**config.mk**
```make
export PLATFORM = ihp-sg13g2
export DESIGN_NAME = gps_point_feeder
export DESIGN_NICKNAME = d
export VERILOG_FILES = /design/src/rtl/gps_point_feeder.sv
export SDC_FILE = /design/constraint.sdc
export NUM_CORES = 1
export LEC_CHECK = 0
export BUFFER_PORTS_ARGS = -buffer_cell sg13g2_buf_2
export CAP_MARGIN = 20
export CORE_ASPECT_RATIO = 0.8
export CORE_MARGIN = 24
export CORE_UTILIZATION = 55
export CTS_BUF_LIST = sg13g2_buf_4 sg13g2_buf_8
export DETAILED_ROUTE_END_ITERATION = 16
export GPL_TIMING_DRIVEN = 0
export PLACE_DENSITY = 0.8
export SYNTH_ARGS = -nofsm -noshare
export SYNTH_HDL_FRONTEND = slang
export SYNTH_SLANG_ARGS = --single-unit
```
**constraint.sdc**
```tcl
create_clock -name clk -period 1.3 [get_ports clk]
set_input_delay 0.13 -clock clk [delete_from_list [all_inputs] [get_ports clk]]
set_output_delay 0.13 -clock clk [all_outputs]
set_load 0.02 [all_outputs]
```
**src/rtl/gps_point_feeder.sv**
```systemverilog
// Point feeder for the GPS distance calculator: buffers host LON/LAT points, issues one
// per DEN paced to the calculator's accept windows, and returns each result with its index.
module gps_point_feeder #(
    parameter int unsigned DEPTH     = 16,
    parameter int unsigned PTR_W     = 4,
    parameter int unsigned FIRST_GAP = 136,
    parameter int unsigned TIMEOUT   = 512
) (
    input  logic        clk,
    input  logic        reset,
    input  logic        wr_en,
    input  logic [23:0] wr_lon,
    input  logic [23:0] wr_lat,
    output logic        full,
    input  logic        start,
    output logic        busy,
    output logic        done,
    output logic        err,
    output logic        DEN,
    output logic [23:0] LON_IN,
    output logic [23:0] LAT_IN,
    input  logic        Valid,
    input  logic [39:0] D,
    input  logic [63:0] a,
    output logic        res_valid,
    output logic [39:0] res_D,
    output logic [63:0] res_a,
    output logic [15:0] res_idx
);

    localparam int unsigned CW    = PTR_W + 1;
    localparam int unsigned CNT_W = $clog2((TIMEOUT > FIRST_GAP) ? TIMEOUT : FIRST_GAP) + 1;

    typedef enum logic [2:0] {IDLE, PRIME, GAP, SEND, WAITV} state_t;

    state_t             state, state_n;
    logic [47:0]        mem [DEPTH];
    logic [PTR_W-1:0]   rd_ptr, wr_ptr;
    logic [CW-1:0]      count, count_n;
    logic [CNT_W-1:0]   cnt, cnt_n;
    logic               primed, primed_n;
    logic               push, pop, empty;
    logic               done_n, err_n, capture;

    assign empty   = (count == '0);
    assign push    = wr_en && !full;
    assign count_n = count + {{PTR_W{1'b0}}, push} - {{PTR_W{1'b0}}, pop};

    // PRIME and SEND are the DEN cycles; the pop happens on entry so DEN/LON_IN/LAT_IN register together
    always_comb begin
        state_n  = state;
        cnt_n    = cnt + CNT_W'(1);
        primed_n = primed;
        done_n   = 1'b0;
        err_n    = err;
        capture  = 1'b0;
        case (state)
            IDLE: begin
                cnt_n = '0;
                if (start) begin
                    if (empty)        done_n  = 1'b1;
                    else if (!primed) state_n = PRIME;
                    else              state_n = SEND;
                end
            end
            PRIME: begin
                primed_n = 1'b1;
                cnt_n    = '0;
                state_n  = GAP;
            end
            GAP: begin
                if (cnt == CNT_W'(FIRST_GAP - 1)) begin
                    if (empty) begin
                        done_n  = 1'b1;
                        state_n = IDLE;
                    end else begin
                        state_n = SEND;
                    end
                end
            end
            SEND: begin
                cnt_n   = '0;
                state_n = WAITV;
            end
            WAITV: begin
                // Valid wins over a simultaneous timeout
                if (Valid) begin
                    capture = 1'b1;
                    if (empty) begin
                        done_n  = 1'b1;
                        state_n = IDLE;
                    end else begin
                        state_n = SEND;
                    end
                end else if (cnt == CNT_W'(TIMEOUT - 1)) begin
                    err_n    = 1'b1;
                    primed_n = 1'b0;
                    state_n  = IDLE;
                end
            end
            default: state_n = IDLE;
        endcase
        pop = (state_n == PRIME) || (state_n == SEND);
    end

    // Buffer storage; contents are don't-care once the pointers are reset
    always_ff @(posedge clk) begin
        if (push) mem[wr_ptr] <= {wr_lon, wr_lat};
    end

    always_ff @(posedge clk) begin
        if (reset) begin
            state     <= IDLE;
            cnt       <= '0;
            primed    <= 1'b0;
            rd_ptr    <= '0;
            wr_ptr    <= '0;
            count     <= '0;
            full      <= 1'b0;
            busy      <= 1'b0;
            done      <= 1'b0;
            err       <= 1'b0;
            DEN       <= 1'b0;
            LON_IN    <= '0;
            LAT_IN    <= '0;
            res_valid <= 1'b0;
            res_D     <= '0;
            res_a     <= '0;
            res_idx   <= '0;
        end else begin
            state     <= state_n;
            cnt       <= cnt_n;
            primed    <= primed_n;
            count     <= count_n;
            full      <= (count_n == CW'(DEPTH));
            busy      <= (state_n != IDLE);
            done      <= done_n;
            err       <= err_n;
            DEN       <= pop;
            res_valid <= capture;
            if (push) wr_ptr <= wr_ptr + PTR_W'(1);
            if (pop) begin
                rd_ptr           <= rd_ptr + PTR_W'(1);
                {LON_IN, LAT_IN} <= mem[rd_ptr];
            end
            if (capture) begin
                res_D <= D;
                res_a <= a;
            end
            if (res_valid) res_idx <= res_idx + 16'd1;
        end
    end

endmodule
```
# Yosys cells after proc, flatten, opt, wreduce, memory -nomap -nowiden
# Memory sizes are Yosys's and may differ from the RTL's. A register that Yosys moved wholly into a read port is not among the register bits.
# Cells that the tools add are included.
# Widths: inputs -> output; s select.
# op_classes
n_lt_le_gt_ge	0
eq_ne	11
mux	20
reduce_logical	10
multipliers	0
n_addsub	6
n_shift	0
bitwise_logic	1
div_mod_pow	0
# ops
op	count
$add 16x1->16 const B	1
$mux 3	5
$pmux 3 s5	1
$add 10x1->10 const B	1
$eq 10x8->1 const B	1
$eq 10x9->1 const B	1
$mux 1	10
$eq 3x2->1 const B	3
$add 4x1->4 const B	2
$eq 3x1->1 const B	2
$reduce_and 3->1	2
$add 5x1->5	1
$eq 5x5->1 const B	1
$logic_not 5->1	1
$sub 5x1->5	1
$mux 2	2
$ne 2x2->1 const B	2
$reduce_or 4->1	1
$eq 3x3->1 const B	1
$logic_not 3->1	1
$pmux 1 s3	1
$reduce_bool 3->1	1
$pmux 1 s2	1
$reduce_bool 2->1	1
other kinds (4)	4
# totals
out_inout_bits	174
input_bits	157
mem_bits_rw	768
ff_bits	153
romBits	0
memories	1
latchBits	0
# mem_list
memory	depth	width	rd	rd_ports_with_merged_regs	wr	line	source
mem	16	48	1	1	1	37	logic [47:0] mem [DEPTH];

# Logic depth before layout (Yosys ltp)
# Gate-level depths: netlist of the first run.
# depth
word_depth	8
depth_mapped	10

# Worst setup path before layout of the first run
# No wires, ideal clock.
# synth_path
kind	reg2reg
from	register cnt[0]
to	register count[3]
arrival_ns	1.145
setup_slack_ns	0.037
path_buffers	3
period_less_slack_ns	1.263
path_stages_with_launch	9
cell_sequence	dfrbpq_1 -> buf_8 -> nand3_1 -> nor4_2 -> a21o_2 -> buf_8 -> buf_16 -> mux2_1 -> mux2_1
# synth_between
elab_chain_len	7
# synth_lines
element	line	source
start, declared	40	logic [CNT_W-1:0] cnt, cnt_n;
start signal, assigned	132	cnt <= cnt_n;
$eq 10x9->1	95	end else if (cnt == CNT_W'(TIMEOUT - 1)) begin
$mux 3	95	
$mux 3	87	if (Valid) begin
$pmux 3 s5 *	57	case (state)
$eq 3x1->1 / $eq 3x2->1 (equally long branches)	103	pop = (state_n == PRIME) || (state_n == SEND);
$logic_or 1x1->1 *	103	
$sub 5x1->5 *	47	assign count_n = count + {{PTR_W{1'b0}}, push} - {{PTR_W{1'b0}}, pop};
end signal, assigned	134	count <= count_n;
end, declared	39	logic [CW-1:0] count, count_n;
# Every way passes the cells marked *; elsewhere a longest branch is shown, timed or not.
# A chain may end at the register's enable or synchronous reset.

==> results of run 1 <==
placed cells by master, fill, tap and decap left out, types with 7 or more instances in the layout:
cell	count
mux2_1	777
a21oi_2	17
xnor2_1	11
tiehi	968
buf_1	349
a22oi_1	98
buf_2	369
buf_8	347
nor2_2	12
and2_1	7
nand2_1	252
nand3_1	64
nor3_2	9
buf_16	210
dlygate4sd3_1	156
buf_4	40
o21ai_1	56
nor2_1	38
dfrbpq_1	948
dfrbpq_2	20
inv_1	7
mux4_1	192
nand2_2	21
nand4_1	8
xor2_1	15
a21oi_1	148
nor2b_1	7
synthesized netlist by cell type:
library cell  instances  area share
buf_1               186       0.017
dfrbpq_1            968        0.60
or3_1                 4     0.00064
nand2b_1              5     0.00057
nor3_2                1     0.00021
nor2b_1               9      0.0010
buf_8                21      0.0062
nand4_1               8      0.0011
a21oi_1             165       0.019
inv_1                 9     0.00062
nor3_1               10      0.0011
nor2b_2               1     0.00016
buf_4                40      0.0073
nand3_1              64      0.0073
xnor2_1              11      0.0020
and2_1                8     0.00091
a21o_2                1     0.00018
nor4_1                5     0.00068
nand2_1             272       0.025
mux2_1              777        0.18
and3_1                3     0.00048
or2_1                 2     0.00023
nand3b_1              3     0.00048
xor2_1               15      0.0027
nor4_2                2     0.00055
or4_1                 1     0.00018
tiehi                 1    0.000091
and4_1                5     0.00091
nor2_1               50      0.0046
mux4_1              192       0.092
a22oi_1              98       0.013
a21o_1                2     0.00032
buf_2               113       0.013
a221oi_1              3     0.00055
o21ai_1              56      0.0064
buf_16                1     0.00057
nand2_2               1     0.00014
per-layer routing:
layer | GRT usage | share of wire | vias to the layer above | wire length [µm]
Metal1 | - | - | 15440 | -
Metal2 | 0.3196 | 0.46 | 17370 | 109400
Metal3 | 0.2238 | 0.42 | 2591 | 99370
Metal4 | 0.01544 | 0.11 | 107 | 26690
Metal5 | 0.0007169 | 0.0048 | - | 1141
sequential cells by signal, indices dropped and copies added, names as in the netlist, 5 cells and up:
name	cells
res_a	64
mem	768
res_idx	16
res_D	40
count	5
LAT_IN	24
LON_IN	24
cnt	10
through the flow:
step                hold WS (ns)  setup WS (ns)  instance area [µm²]  instances
floorplan                 0.2358        0.03696                86600       4080
global placement          0.2802        -0.5531                89150       4361
detailed placement        0.2877         -1.103                91040       4621
CTS                      0.04705        -0.1324               104200       5031
global route              0.1087        -0.3537               110200       5190
finish                    0.1574        -0.2881               110200       5190
critical path, delay by kind of cell (launching register included):
kind,cells,cell delay [ns]
buffers and inverters,4,0.53
and+or+nand+nor,3,0.44
DFF,1,0.25
AOI/OAI and AO/OA,2,0.22
worst min path at each step:
| stage | start | endpoint | slack [ns] |
|---|---|---|---|
| finish | reset | res_idx[7]$_SDFFE_PP0P_ | 0.16 |
| global route | reset | res_a[14]$_SDFFE_PP0P_ | 0.11 |
| CTS | reset | res_a[13]$_SDFFE_PP0P_ | 0.05 |
| detailed placement | res_D[5]$_SDFFE_PP0P_ | res_D[5]$_SDFFE_PP0P_ | 0.29 |
| global placement | err$_SDFFE_PP0P_ | err$_SDFFE_PP0P_ | 0.28 |
| floorplan | D[0] | res_D[0]$_SDFFE_PP0P_ | 0.24 |
kinds of logic after synthesis:
| logic type | after synthesis |
|---|---|
| DFF | 968 |
| and+or+nand+nor | 454 |
| buffers and inverters | 370 |
| xor gates and xnor gates | 26 |
| muxes | 969 |
| AOI/OAI and AO/OA | 325 |
| other | 1 |
cell type report:
class	instances	area [µm²]	share of cell area
multi-input combinational	1774	28910	0.2624
timing repair buffer	971	16550	0.1503
buffer	323	5989	0.05436
clock buffer	177	4175	0.03790
sequential	968	47460	0.4308
inverter	9	56.25	0.0005105
tie	968	7025	0.06377
timing repair:
| item | 4_1_cts | 5_1_grt |
|---|---|---|
| hold buffers | 156 | 0 |
| endpoints found under the hold margin | 407 | 0 |
| setup endpoints to repair | 844 | 848 |
| pin swaps | 59 | 71 |
| resized for setup | 773 | 426 |
| setup buffers | 99 | 190 |
power by group:
group / internal (mW) / switching, mW / total (mW)
Sequential: 43.3 / 1.11 / 44.5
Combinational: 8.64 / 6.57 / 15.2
Clock: 10.1 / 8.34 / 18.4
==> results.md, run 1 <==
* CTS tree: built
* Simple-gate share of the synthesized area at 0.04605
* Main combinational cell family by area after synthesis: multiplexers
* Final Util at 0.7700
* CTS sink count at approximately 970
* Crit Path Category: reg2reg
* R2r startpoint: rd_ptr[2]$_SDFFE_PP0P_
* Clock root buffer: buf_8
* LEAKAGE at roughly 3300 nW
* Synthesized instance count at around 3100
* Clock skew at around 0.023 ns
* Max-fanout violation count at 1
* Crit path capture: LAT_IN[2]$_SDFFE_PP0P_
* Worst slew pin tran at roughly 0.54 ns
* DRT Pass-1 Iters at 7
* Clk buf depth at 4
* IO Pins at about 330
* Number of CTS-inserted buffers at 170
* Die Area at 0.1838 mm²
* Mux share of post-synthesis cell area at 0.2691
* Synthesized area at between 0.07 and 0.08 mm²
* Final Wtd Congestion at about 0.57
* Minimum clock period at 1.588 ns
* Overflow after GRT at 0
* Period utilization at 1.222
* Worst ir drop on vdd at 20.33 mV
* Xor-xnor portion of the synthesized cell area at 0.004742
* Gr usage total at 0.1373
* Final Max Tran Viols at 0
* CP most frequent cell: buf_2
* Core ar. at roughly 0.14 mm²
* Syn_area_per_cell at approximately 26 µm²
* Final WS setup at -0.2881 ns
* Residual DRC count at 0
* Complex-gate fraction of the synthesized area at 0.03960
* Setup-failing EPs final at around 800
* HP Class: in2reg
* Well Taps at 0
* Filler Cells Inserted at about 4500
* Worst Setup SP: rd_ptr[2]$_SDFFE_PP0P_
* CTS clock-pin slew for the worst setup and hold paths at 0.04 ns
* Yosys warning count at 1
* Largest net degree at the start of global routing at 17
* Nets@finish at between 5000 and 6000
* Die Height at ~390 µm
* Initial DRC Count at ~3400
* CP max-delay cell: dfrbpq_2
* Share of cells above drive strength 1 at 0.2039
* Die width at around 470 µm
* FF-to-FF setup slack at -0.29 ns
* Outcome: finished, violations left
* CP Capture Type: register
* Syn-to-layout area delta at 38.43%
* Worst EP arrival at roughly 1.9 ns
* Drt via density at just under 7
* Register bit count reported by yosys at roughly 970
* # Max-Cap Violations at 0
* First-pass GRT wire length at roughly 280 mm
* WHS Path Cells at 4
* IO Port Bufs at 281
* Worst stage delay on the critical path at about 0.25 ns
* Antenna violations before repair at 0
* FF-to-FF End: LAT_IN[2]$_SDFFE_PP0P_
* WL per Instance at around 46 µm
* H-tree Lvls at 5
* Worst reg2reg path depth at 9
* Vias at about 35000
* Clock Latency Late Sink at 0.46 ns
* Starting Density at 0.5563
* FMAX at roughly 0.63 GHz
* Final Hold Fails at 0
* Vias in the first global route at roughly 33000
* Relative slew margins at 0.7848
* Count of cell types in the netlist at 37
* Failing checks: max-fanout violations, negative setup slack
* Final ANT Viol Nets at 0
* Critical path, cell by cell: nor2b_1 -> buf_2 -> buf_2 -> buf_2 -> buf_4 -> a22oi_1 -> nand2_1 -> nand3_1 -> a21oi_1
* # rows at slightly below 90
* Post-route setup TNS at -112.84 ns
* RSZ-0062 raised after global routing: yes
* Power density cells at 708.6 mW/mm²
* Seq/Total Area, Yosys at 0.5959
* ANT cells at 0
* Worst-path maximum fanout at 8
* Detail Placement HPWL at around 140 mm
* Critical Path RT at 1.61 ns
* Tot Pwr at approximately 80 mW
* Setup crit start kind: register
* WL final at 236.6 mm
(Power assumes the default switching activity.)
==> inputs of run 2 (changes only) <==
Settings changed: CORE_UTILIZATION 55 to 40, PLACE_DENSITY 0.8 to unset.
==> run 2 against run 1 <==
  * The flow still finishes with violations (max-fanout violations, negative setup slack)
  * Via count is 12% lower
  * Total power fell by 0.63%
  * Sequential power is essentially flat
  * Flip-flop and latch count stayed put
  * Hold slack worse by 0.090 ns
  * Routed wire length fell by 9.4%
  * Sequential share of layout area grew 0.11 points
  * Fmax up 2.2%
  * Design area fell by 0.28%
  * Utilization is 21 points lower
  * Global-route usage decreased by 3.2 points
  * Non-clock buffer count fell by 30
  * Largest cell class unchanged
==> results.md, run 2 (synthesis gave the netlist of run 1 again) <==
* Outcome: finished, violations left (unchanged)
* Failing checks: max-fanout violations, negative setup slack (unchanged)
* # rows at 104 (was 89)
* IO Pins at 331 (unchanged)
* Vias in the first global route at 32210 (was 32770)
* Worst-path maximum fanout at 8 (unchanged)
* Final ANT Viol Nets at 0 (unchanged)
* Hold path startpoint: reset (unchanged)
* Crit Path Category: reg2reg (unchanged)
* Placed insts at 4621 (unchanged)
* Nets@finish at 5313 (was 5342)
* Largest Register: mem (unchanged)
* Residual DRC count at 0 (unchanged)
* Period utilization at 1.195 (was 1.222)
* Syn-to-layout area delta at 38.05% (was 38.43%)
* WP buf/inv at 8 (was 4)
* Antenna violations before repair at 1 (was 0)
* ANT cells at 0 (unchanged)
* Clk buf depth at 4 (unchanged)
* Setup-failing EPs final at 849 (was 819)
* Vias at 31250 (was 35500)
* CP Capture Type: register (unchanged)
* Final Wtd Congestion at 0.5697 (was 0.5715)
* Clock skew at 0.02722 ns (was 0.02285 ns)
* Biggest regs: mem (768), res_a (64), res_D (40) (unchanged)
* Max reg flops at 768 (unchanged)
* DRT Pass-1 Iters at 5 (was 7)
* Share of cells above drive strength 1 at 0.1989 (was 0.2039)
* H-tree Lvls at 5 (unchanged)
* Detail Placement HPWL at 150.2 mm (was 136.8 mm)
* WHS Path Cells at 4 (unchanged)
* HP Class: in2reg (unchanged)
* Minimum clock period at 1.554 ns (was 1.588 ns)
* IO Port Bufs at 281 (unchanged)
* Well Taps at 0 (unchanged)
* Final WS setup at -0.2541 ns (was -0.2881 ns)
* R2r startpoint: full$_SDFF_PP0_ (was rd_ptr[2]$_SDFFE_PP0P_)
* FF-to-FF setup slack at -0.25 ns (was -0.29 ns)
* Worst reg2reg path depth at 12 (was 9)
* Metal3 WL post-DR at 105.8 mm (was 99.37 mm)
* FF-to-FF End: mem[3][39]$_DFFE_PP_ (was LAT_IN[2]$_SDFFE_PP0P_)
* CTS sink count at 968 (unchanged)
* WL per Instance at 41.50 µm (was 45.59 µm)
* Die Area at 0.2444 mm² (was 0.1838 mm²)
* Hold Path Sink: res_idx[8]$_SDFFE_PP0P_ (was res_idx[7]$_SDFFE_PP0P_)
* CTS clock-pin slew for the worst setup and hold paths at 0.04 ns (about the same)
* WL Metal4 at 10.15 mm (was 26.69 mm)
* Critical Path RT at 1.65 ns (was 1.61 ns)
* Largest net degree at the start of global routing at 17 (unchanged)
* WL final at 214.3 mm (was 236.6 mm)
* Starting Density at 0.4063 (was 0.5563)
* Tot Pwr at 77.57 mW (was 78.07 mW)
* FMAX at 0.6434 GHz (was 0.6297 GHz)
* Overflow after GRT at 0 (unchanged)
* Power density cells at 706.1 mW/mm² (was 708.6 mW/mm²)
* Relative slew margins at 0.7743 (was 0.7848)
* Final cell count without fillers at 5164 (was 5190)
* Die Height at 447.0 µm (was 388.2 µm)
* Number of CTS-inserted buffers at 171 (was 170)
* Commonest non-fill, non-tap cell in the layout: tiehi (unchanged)
* Gr usage total at 0.1057 (was 0.1373)
* Final Max Tran Viols at 0 (unchanged)
* Critical path's top delay family: buffers and inverters (unchanged)
* Worst EP arrival at 1.90 ns (about the same)
* RSZ-0062 raised after global routing: yes (unchanged)
* Drt via density at 6.052 (was 6.840)
* Initial DRC Count at 1967 (was 3367)
* Final Hold Fails at 0 (unchanged)
* # Max-Cap Violations at 0 (unchanged)
* Critical path, cell by cell: nor2b_2 -> buf_2 -> nand3_1 -> buf_4 -> nor3_2 -> buf_2 -> buf_2 -> buf_8 -> buf_16 -> buf_16 -> buf_16 -> mux2_1 (was nor2b_1 -> buf_2 -> buf_2 -> buf_2 -> buf_4 -> a22oi_1 -> nand2_1 -> nand3_1 -> a21oi_1)
* Worst ir drop on vdd at 26.17 mV (was 20.33 mV)
* Worst slew pin tran at 0.5659 ns (was 0.5396 ns)
* First-pass GRT wire length at 286.8 mm (was 284.4 mm)
* Max-fanout violation count at 1 (unchanged)
* Filler Cells Inserted at 9344 (was 4488)
* Setup crit start kind: register (unchanged)
* Metal2 wire length at 97.90 mm (was 109.4 mm)
* CTS tree: built (unchanged)
* Core ar. at 0.1959 mm² (was 0.1431 mm²)
* Worst stage delay on the critical path at 0.20 ns (was 0.25 ns)
* Die width at 546.7 µm (was 473.3 µm)
* Clock Latency Late Sink at 0.48 ns (was 0.46 ns)
* Commonest cells after routing, fill and taps aside: tiehi, dfrbpq_1, mux2_1 (unchanged)
* CP max-delay cell: dfrbpq_2 (unchanged)
* LEAKAGE at 6445 nW (was 3276 nW)
* Clock root buffer: buf_8 (unchanged)
## run 2: cell count changes in the layout (fill, tap and decap cells not counted), sizes merged
cell	previous run	this run
buf	1315	1287
inv	9	12
dlygate4sd3	156	155
## run 2: layout make-up
cell class / instances / area [µm²] / area share
plain buffers: 324 / 5752 / 0.05235
repair buffers: 940 / 16590 / 0.1510
clock inverters: 3 / 19.96 / 0.0001817
clock buffers: 178 / 4199 / 0.03822
tie cells: 968 / 7025 / 0.06395
inverters: 9 / 48.99 / 0.0004459
flip-flops and latches: 968 / 47450 / 0.4319
multi-input cells: 1774 / 28780 / 0.2620
## run 2: repair_timing
item | in CTS | in global routing
endpoints found under the setup margin | 871 | 885
resized for setup | 943 | 182
pin swaps | 76 | 48
endpoints found under the hold margin | 442 | 0
setup buffers | 152 | 113
hold buffers | 155 | 0
## run 2: layer usage
metal,global-route usage,share of wire,vias to the layer above
Metal5,0.0003040,0.0019,-
Metal1,-,-,15350
Metal4,0.005898,0.047,39
Metal2,0.2221,0.46,14870
Metal3,0.1962,0.49,994
## run 2: worst max path at each step
stage | startpoint | endpoint | slack, ns | depth (start not counted)
finish | full$_SDFF_PP0_ | mem[3][39]$_DFFE_PP_ | -0.25 | 12
global route | cnt[2]$_SDFF_PP0_ | LAT_IN[12]$_SDFFE_PP0P_ | -0.36 | 11
CTS | cnt[2]$_SDFF_PP0_ | LAT_IN[11]$_SDFFE_PP0P_ | -0.18 | 11
detailed placement | rd_ptr[0]$_SDFFE_PP0P_ | LAT_IN[11]$_SDFFE_PP0P_ | -1.23 | 10
global placement | rd_ptr[1]$_SDFFE_PP0P_ | LAT_IN[7]$_SDFFE_PP0P_ | -0.66 | 8
floorplan | cnt[0]$_SDFF_PP0_ | count[3]$_SDFF_PP0_ | 0.04 | 8
## run 2: tightest hold or removal path: stages
cell,delay [ns]
buf_1,0.09
buf_1,0.12
buf_1,0.12
nor2_1,0.05
## run 2: power by group
part           internal, mW  total (mW)  switching (mW)
clock network          10.1        18.3            8.13
logic                  8.75        15.1            6.32
registers              43.3        44.3           0.906
total                  62.2        77.6            15.4
## run 2: per-stage QoR
stage                     hold slack, ns  worst slack (ns)  utilization  setup TNS, ns  area, µm²
after floorplan                   0.2358           0.03696            -              0      86600
after global placement            0.2835           -0.6613       0.4552        -137.04      89150
after detailed placement          0.2864            -1.232       0.4648        -480.16      91040
after CTS                        0.02871           -0.1797       0.5482         -36.70     107400
after global routing            0.003375           -0.3622       0.5609        -144.71     109900
final                            0.06735           -0.2541       0.5609         -80.68     109900
==> inputs of run 3 (changes only) <==
Settings changed: RECOVER_POWER set to 25.
==> run 3 against run 2 <==
  * The run still ends with max-fanout violations, negative setup slack unresolved
  * Sequential power is essentially flat
  * Die area is the same
  * Combinational power is essentially flat
  * Routed wire length is essentially flat
  * Critical path depth is the same
  * Via count is essentially flat
  * Critical endpoint is now mem[3][44]$_DFFE_PP_
  * Highest routed layer unchanged
==> results.md, run 3 (synthesis gave the netlist of run 1 again) <==
* Outcome: finished, violations left (unchanged)
* Failing checks: max-fanout violations, negative setup slack (unchanged)
* Minimum clock period at 1.556 ns (was 1.554 ns)
* Starting Density at 0.4063 (unchanged)
* R2r startpoint: full$_SDFF_PP0_ (unchanged)
* Well Taps at 0 (unchanged)
* Largest net degree at the start of global routing at 17 (unchanged)
* Clock skew at 0.02651 ns (was 0.02722 ns)
* Post-route setup TNS at -80.70 ns (was -80.68 ns)
* Number of CTS-inserted buffers at 171 (unchanged)
* Hold path startpoint: reset (unchanged)
* CP Capture Type: register (unchanged)
* Commonest non-fill, non-tap cell in the layout: tiehi (unchanged)
* Antenna violations before repair at 1 (unchanged)
* H-tree Lvls at 5 (unchanged)
* Post-Layout Inst Area at 0.1098 mm² (was 0.1099 mm²)
* Final WS setup at -0.2556 ns (was -0.2541 ns)
* IO Port Bufs at 281 (unchanged)
* Critical Path RT at 1.64 ns (was 1.65 ns)
* Core ar. at 0.1959 mm² (unchanged)
* Worst Setup SP: full$_SDFF_PP0_ (unchanged)
* Vias at 31280 (was 31250)
* Final ANT Viol Nets at 0 (unchanged)
* Worst EP arrival at 1.90 ns (about the same)
* WL per Instance at 41.51 µm (was 41.50 µm)
* Residual DRC count at 0 (unchanged)
* ANT cells at 0 (unchanged)
* LEAKAGE at 6445 nW (about the same)
* Clk buf depth at 4 (unchanged)
* Setup-failing EPs final at 855 (was 849)
* Post-Place Worst Slack at -1.232 ns (unchanged)
* Period utilization at 1.197 (was 1.195)
* Clock root buffer: buf_8 (unchanged)
* Nets@finish at 5313 (unchanged)
* Overflow after GRT at 0 (unchanged)
* Die Height at 447.0 µm (unchanged)
* Crit Path Category: reg2reg (unchanged)
* First-pass GRT wire length at 286.8 mm (unchanged)
* CTS sink count at 968 (unchanged)
* Worst ir drop on vdd at 26.24 mV (was 26.17 mV)
* # rows at 104 (unchanged)
* Reg area at 0.04745 mm² (about the same)
* Biggest regs: mem (768), res_a (64), res_D (40) (unchanged)
* Max-fanout violation count at 1 (unchanged)
* Worst slew pin tran at 0.6143 ns (was 0.5659 ns)
* Drt via density at 6.057 (was 6.052)
* DP Area at 0.09104 mm² (unchanged)
* Vias in the first global route at 32210 (unchanged)
* RSZ-0062 raised after global routing: yes (unchanged)
* Syn-to-layout area delta at 37.93% (was 38.05%)
* Setup crit start kind: register (unchanged)
* Share of cells above drive strength 1 at 0.1894 (was 0.1989)
* # Max-Cap Violations at 0 (unchanged)
* Final Wtd Congestion at 0.5697 (unchanged)
* HP Class: in2reg (unchanged)
* DRT Pass-1 Iters at 5 (unchanged)
* Relative slew margins at 0.7550 (was 0.7743)
* CTS tree: built (unchanged)
* Largest Register: mem (unchanged)
* Worst-path maximum fanout at 8 (unchanged)
* Filler Cells Inserted at 9358 (was 9344)
* Die width at 546.7 µm (unchanged)
* Final Hold Fails at 0 (unchanged)
* Die Area at 0.2444 mm² (unchanged)
* Area occupied by multi-input gates at 0.02878 mm² (unchanged)
* IO Pins at 331 (unchanged)
* CTS clock-pin slew for the worst setup and hold paths at 0.04 ns (about the same)
* WL final at 214.4 mm (was 214.3 mm)
* Commonest cells after routing, fill and taps aside: tiehi, dfrbpq_1, mux2_1 (unchanged)
* FMAX at 0.6429 GHz (was 0.6434 GHz)
* Detail Placement HPWL at 150.2 mm (unchanged)
* Initial DRC Count at 2073 (was 1967)
* Final Max Tran Viols at 0 (unchanged)
* Max reg flops at 768 (unchanged)
* Clock Latency Late Sink at 0.48 ns (about the same)
* Power density cells at 706.3 mW/mm² (was 706.1 mW/mm²)
* Gr usage total at 0.1057 (unchanged)
==> run 3: power by group <==
part / switching (mW) / total (mW) / internal [mW]
Clock: 8.13 / 18.3 / 10.1
Combinational: 6.33 / 15.0 / 8.70
Sequential: 0.905 / 44.3 / 43.3
==> run 3: area by class of cell <==
cell class | instances | area share
repair buffers | 940 | 0.1503
flip-flops and latches | 968 | 0.4322
tie cells | 968 | 0.06400
inverters | 9 | 0.0004463
clock buffers | 178 | 0.03825
plain buffers | 324 | 0.05239
multi-input cells | 1774 | 0.2622
clock inverters | 3 | 0.0001818
==> run 3: path summary, 6_finish.rpt <==
kind,to,depth (start not counted),slack [ns]
worst max register to register,mem[3][44]$_DFFE_PP_,12,-0.26
worst max-delay path,mem[3][44]$_DFFE_PP_,12,-0.26
worst min register to register,res_a[34]$_SDFFE_PP0P_,2,0.30
worst min-delay path,res_idx[8]$_SDFFE_PP0P_,4,0.07
==> run 3: worst max-delay path, cell delays in order, from the launching register on <==
cell and delay, ns:
dfrbpq_2 0.20, nor2b_2 0.08, buf_2 0.10, nand3_1 0.09
buf_4 0.11, nor3_2 0.11, buf_2 0.14, buf_2 0.10
buf_8 0.10, buf_16 0.08, buf_16 0.07, buf_16 0.08
mux2_1 0.15
==> run 3: repair_timing <==
action / CTS / global route
hold buffers: 155 / 0
endpoints found under the hold margin: 442 / 0
gates resized for setup: 943 / 182
pin swaps: 76 / 48
setup endpoints to repair: 871 / 885
setup buffers: 152 / 113
==> run 3: routing by layer <==
| layer | routed length (µm) | vias up | GRT usage |
|---|---|---|---|
| Metal5 | 226 | - | 0.0003040 |
| Metal3 | 106000 | 1022 | 0.1962 |
| Metal2 | 97760 | 14880 | 0.2221 |
| Metal1 | - | 15340 | - |
| Metal4 | 10360 | 34 | 0.005898 |
==> run 3: metrics by stage <==
stage                     total power [mW]  utilization  hold slack (ns)  instances
after detailed placement             56.23       0.4648           0.2864       4621
after floorplan                      52.44            -           0.2358       4080
after global routing                 79.51       0.5605         0.003375       5164
final                                77.53       0.5605          0.07326       5164
after CTS                            76.75       0.5482          0.02871       5086
after global placement               55.39       0.4552           0.2835       4361
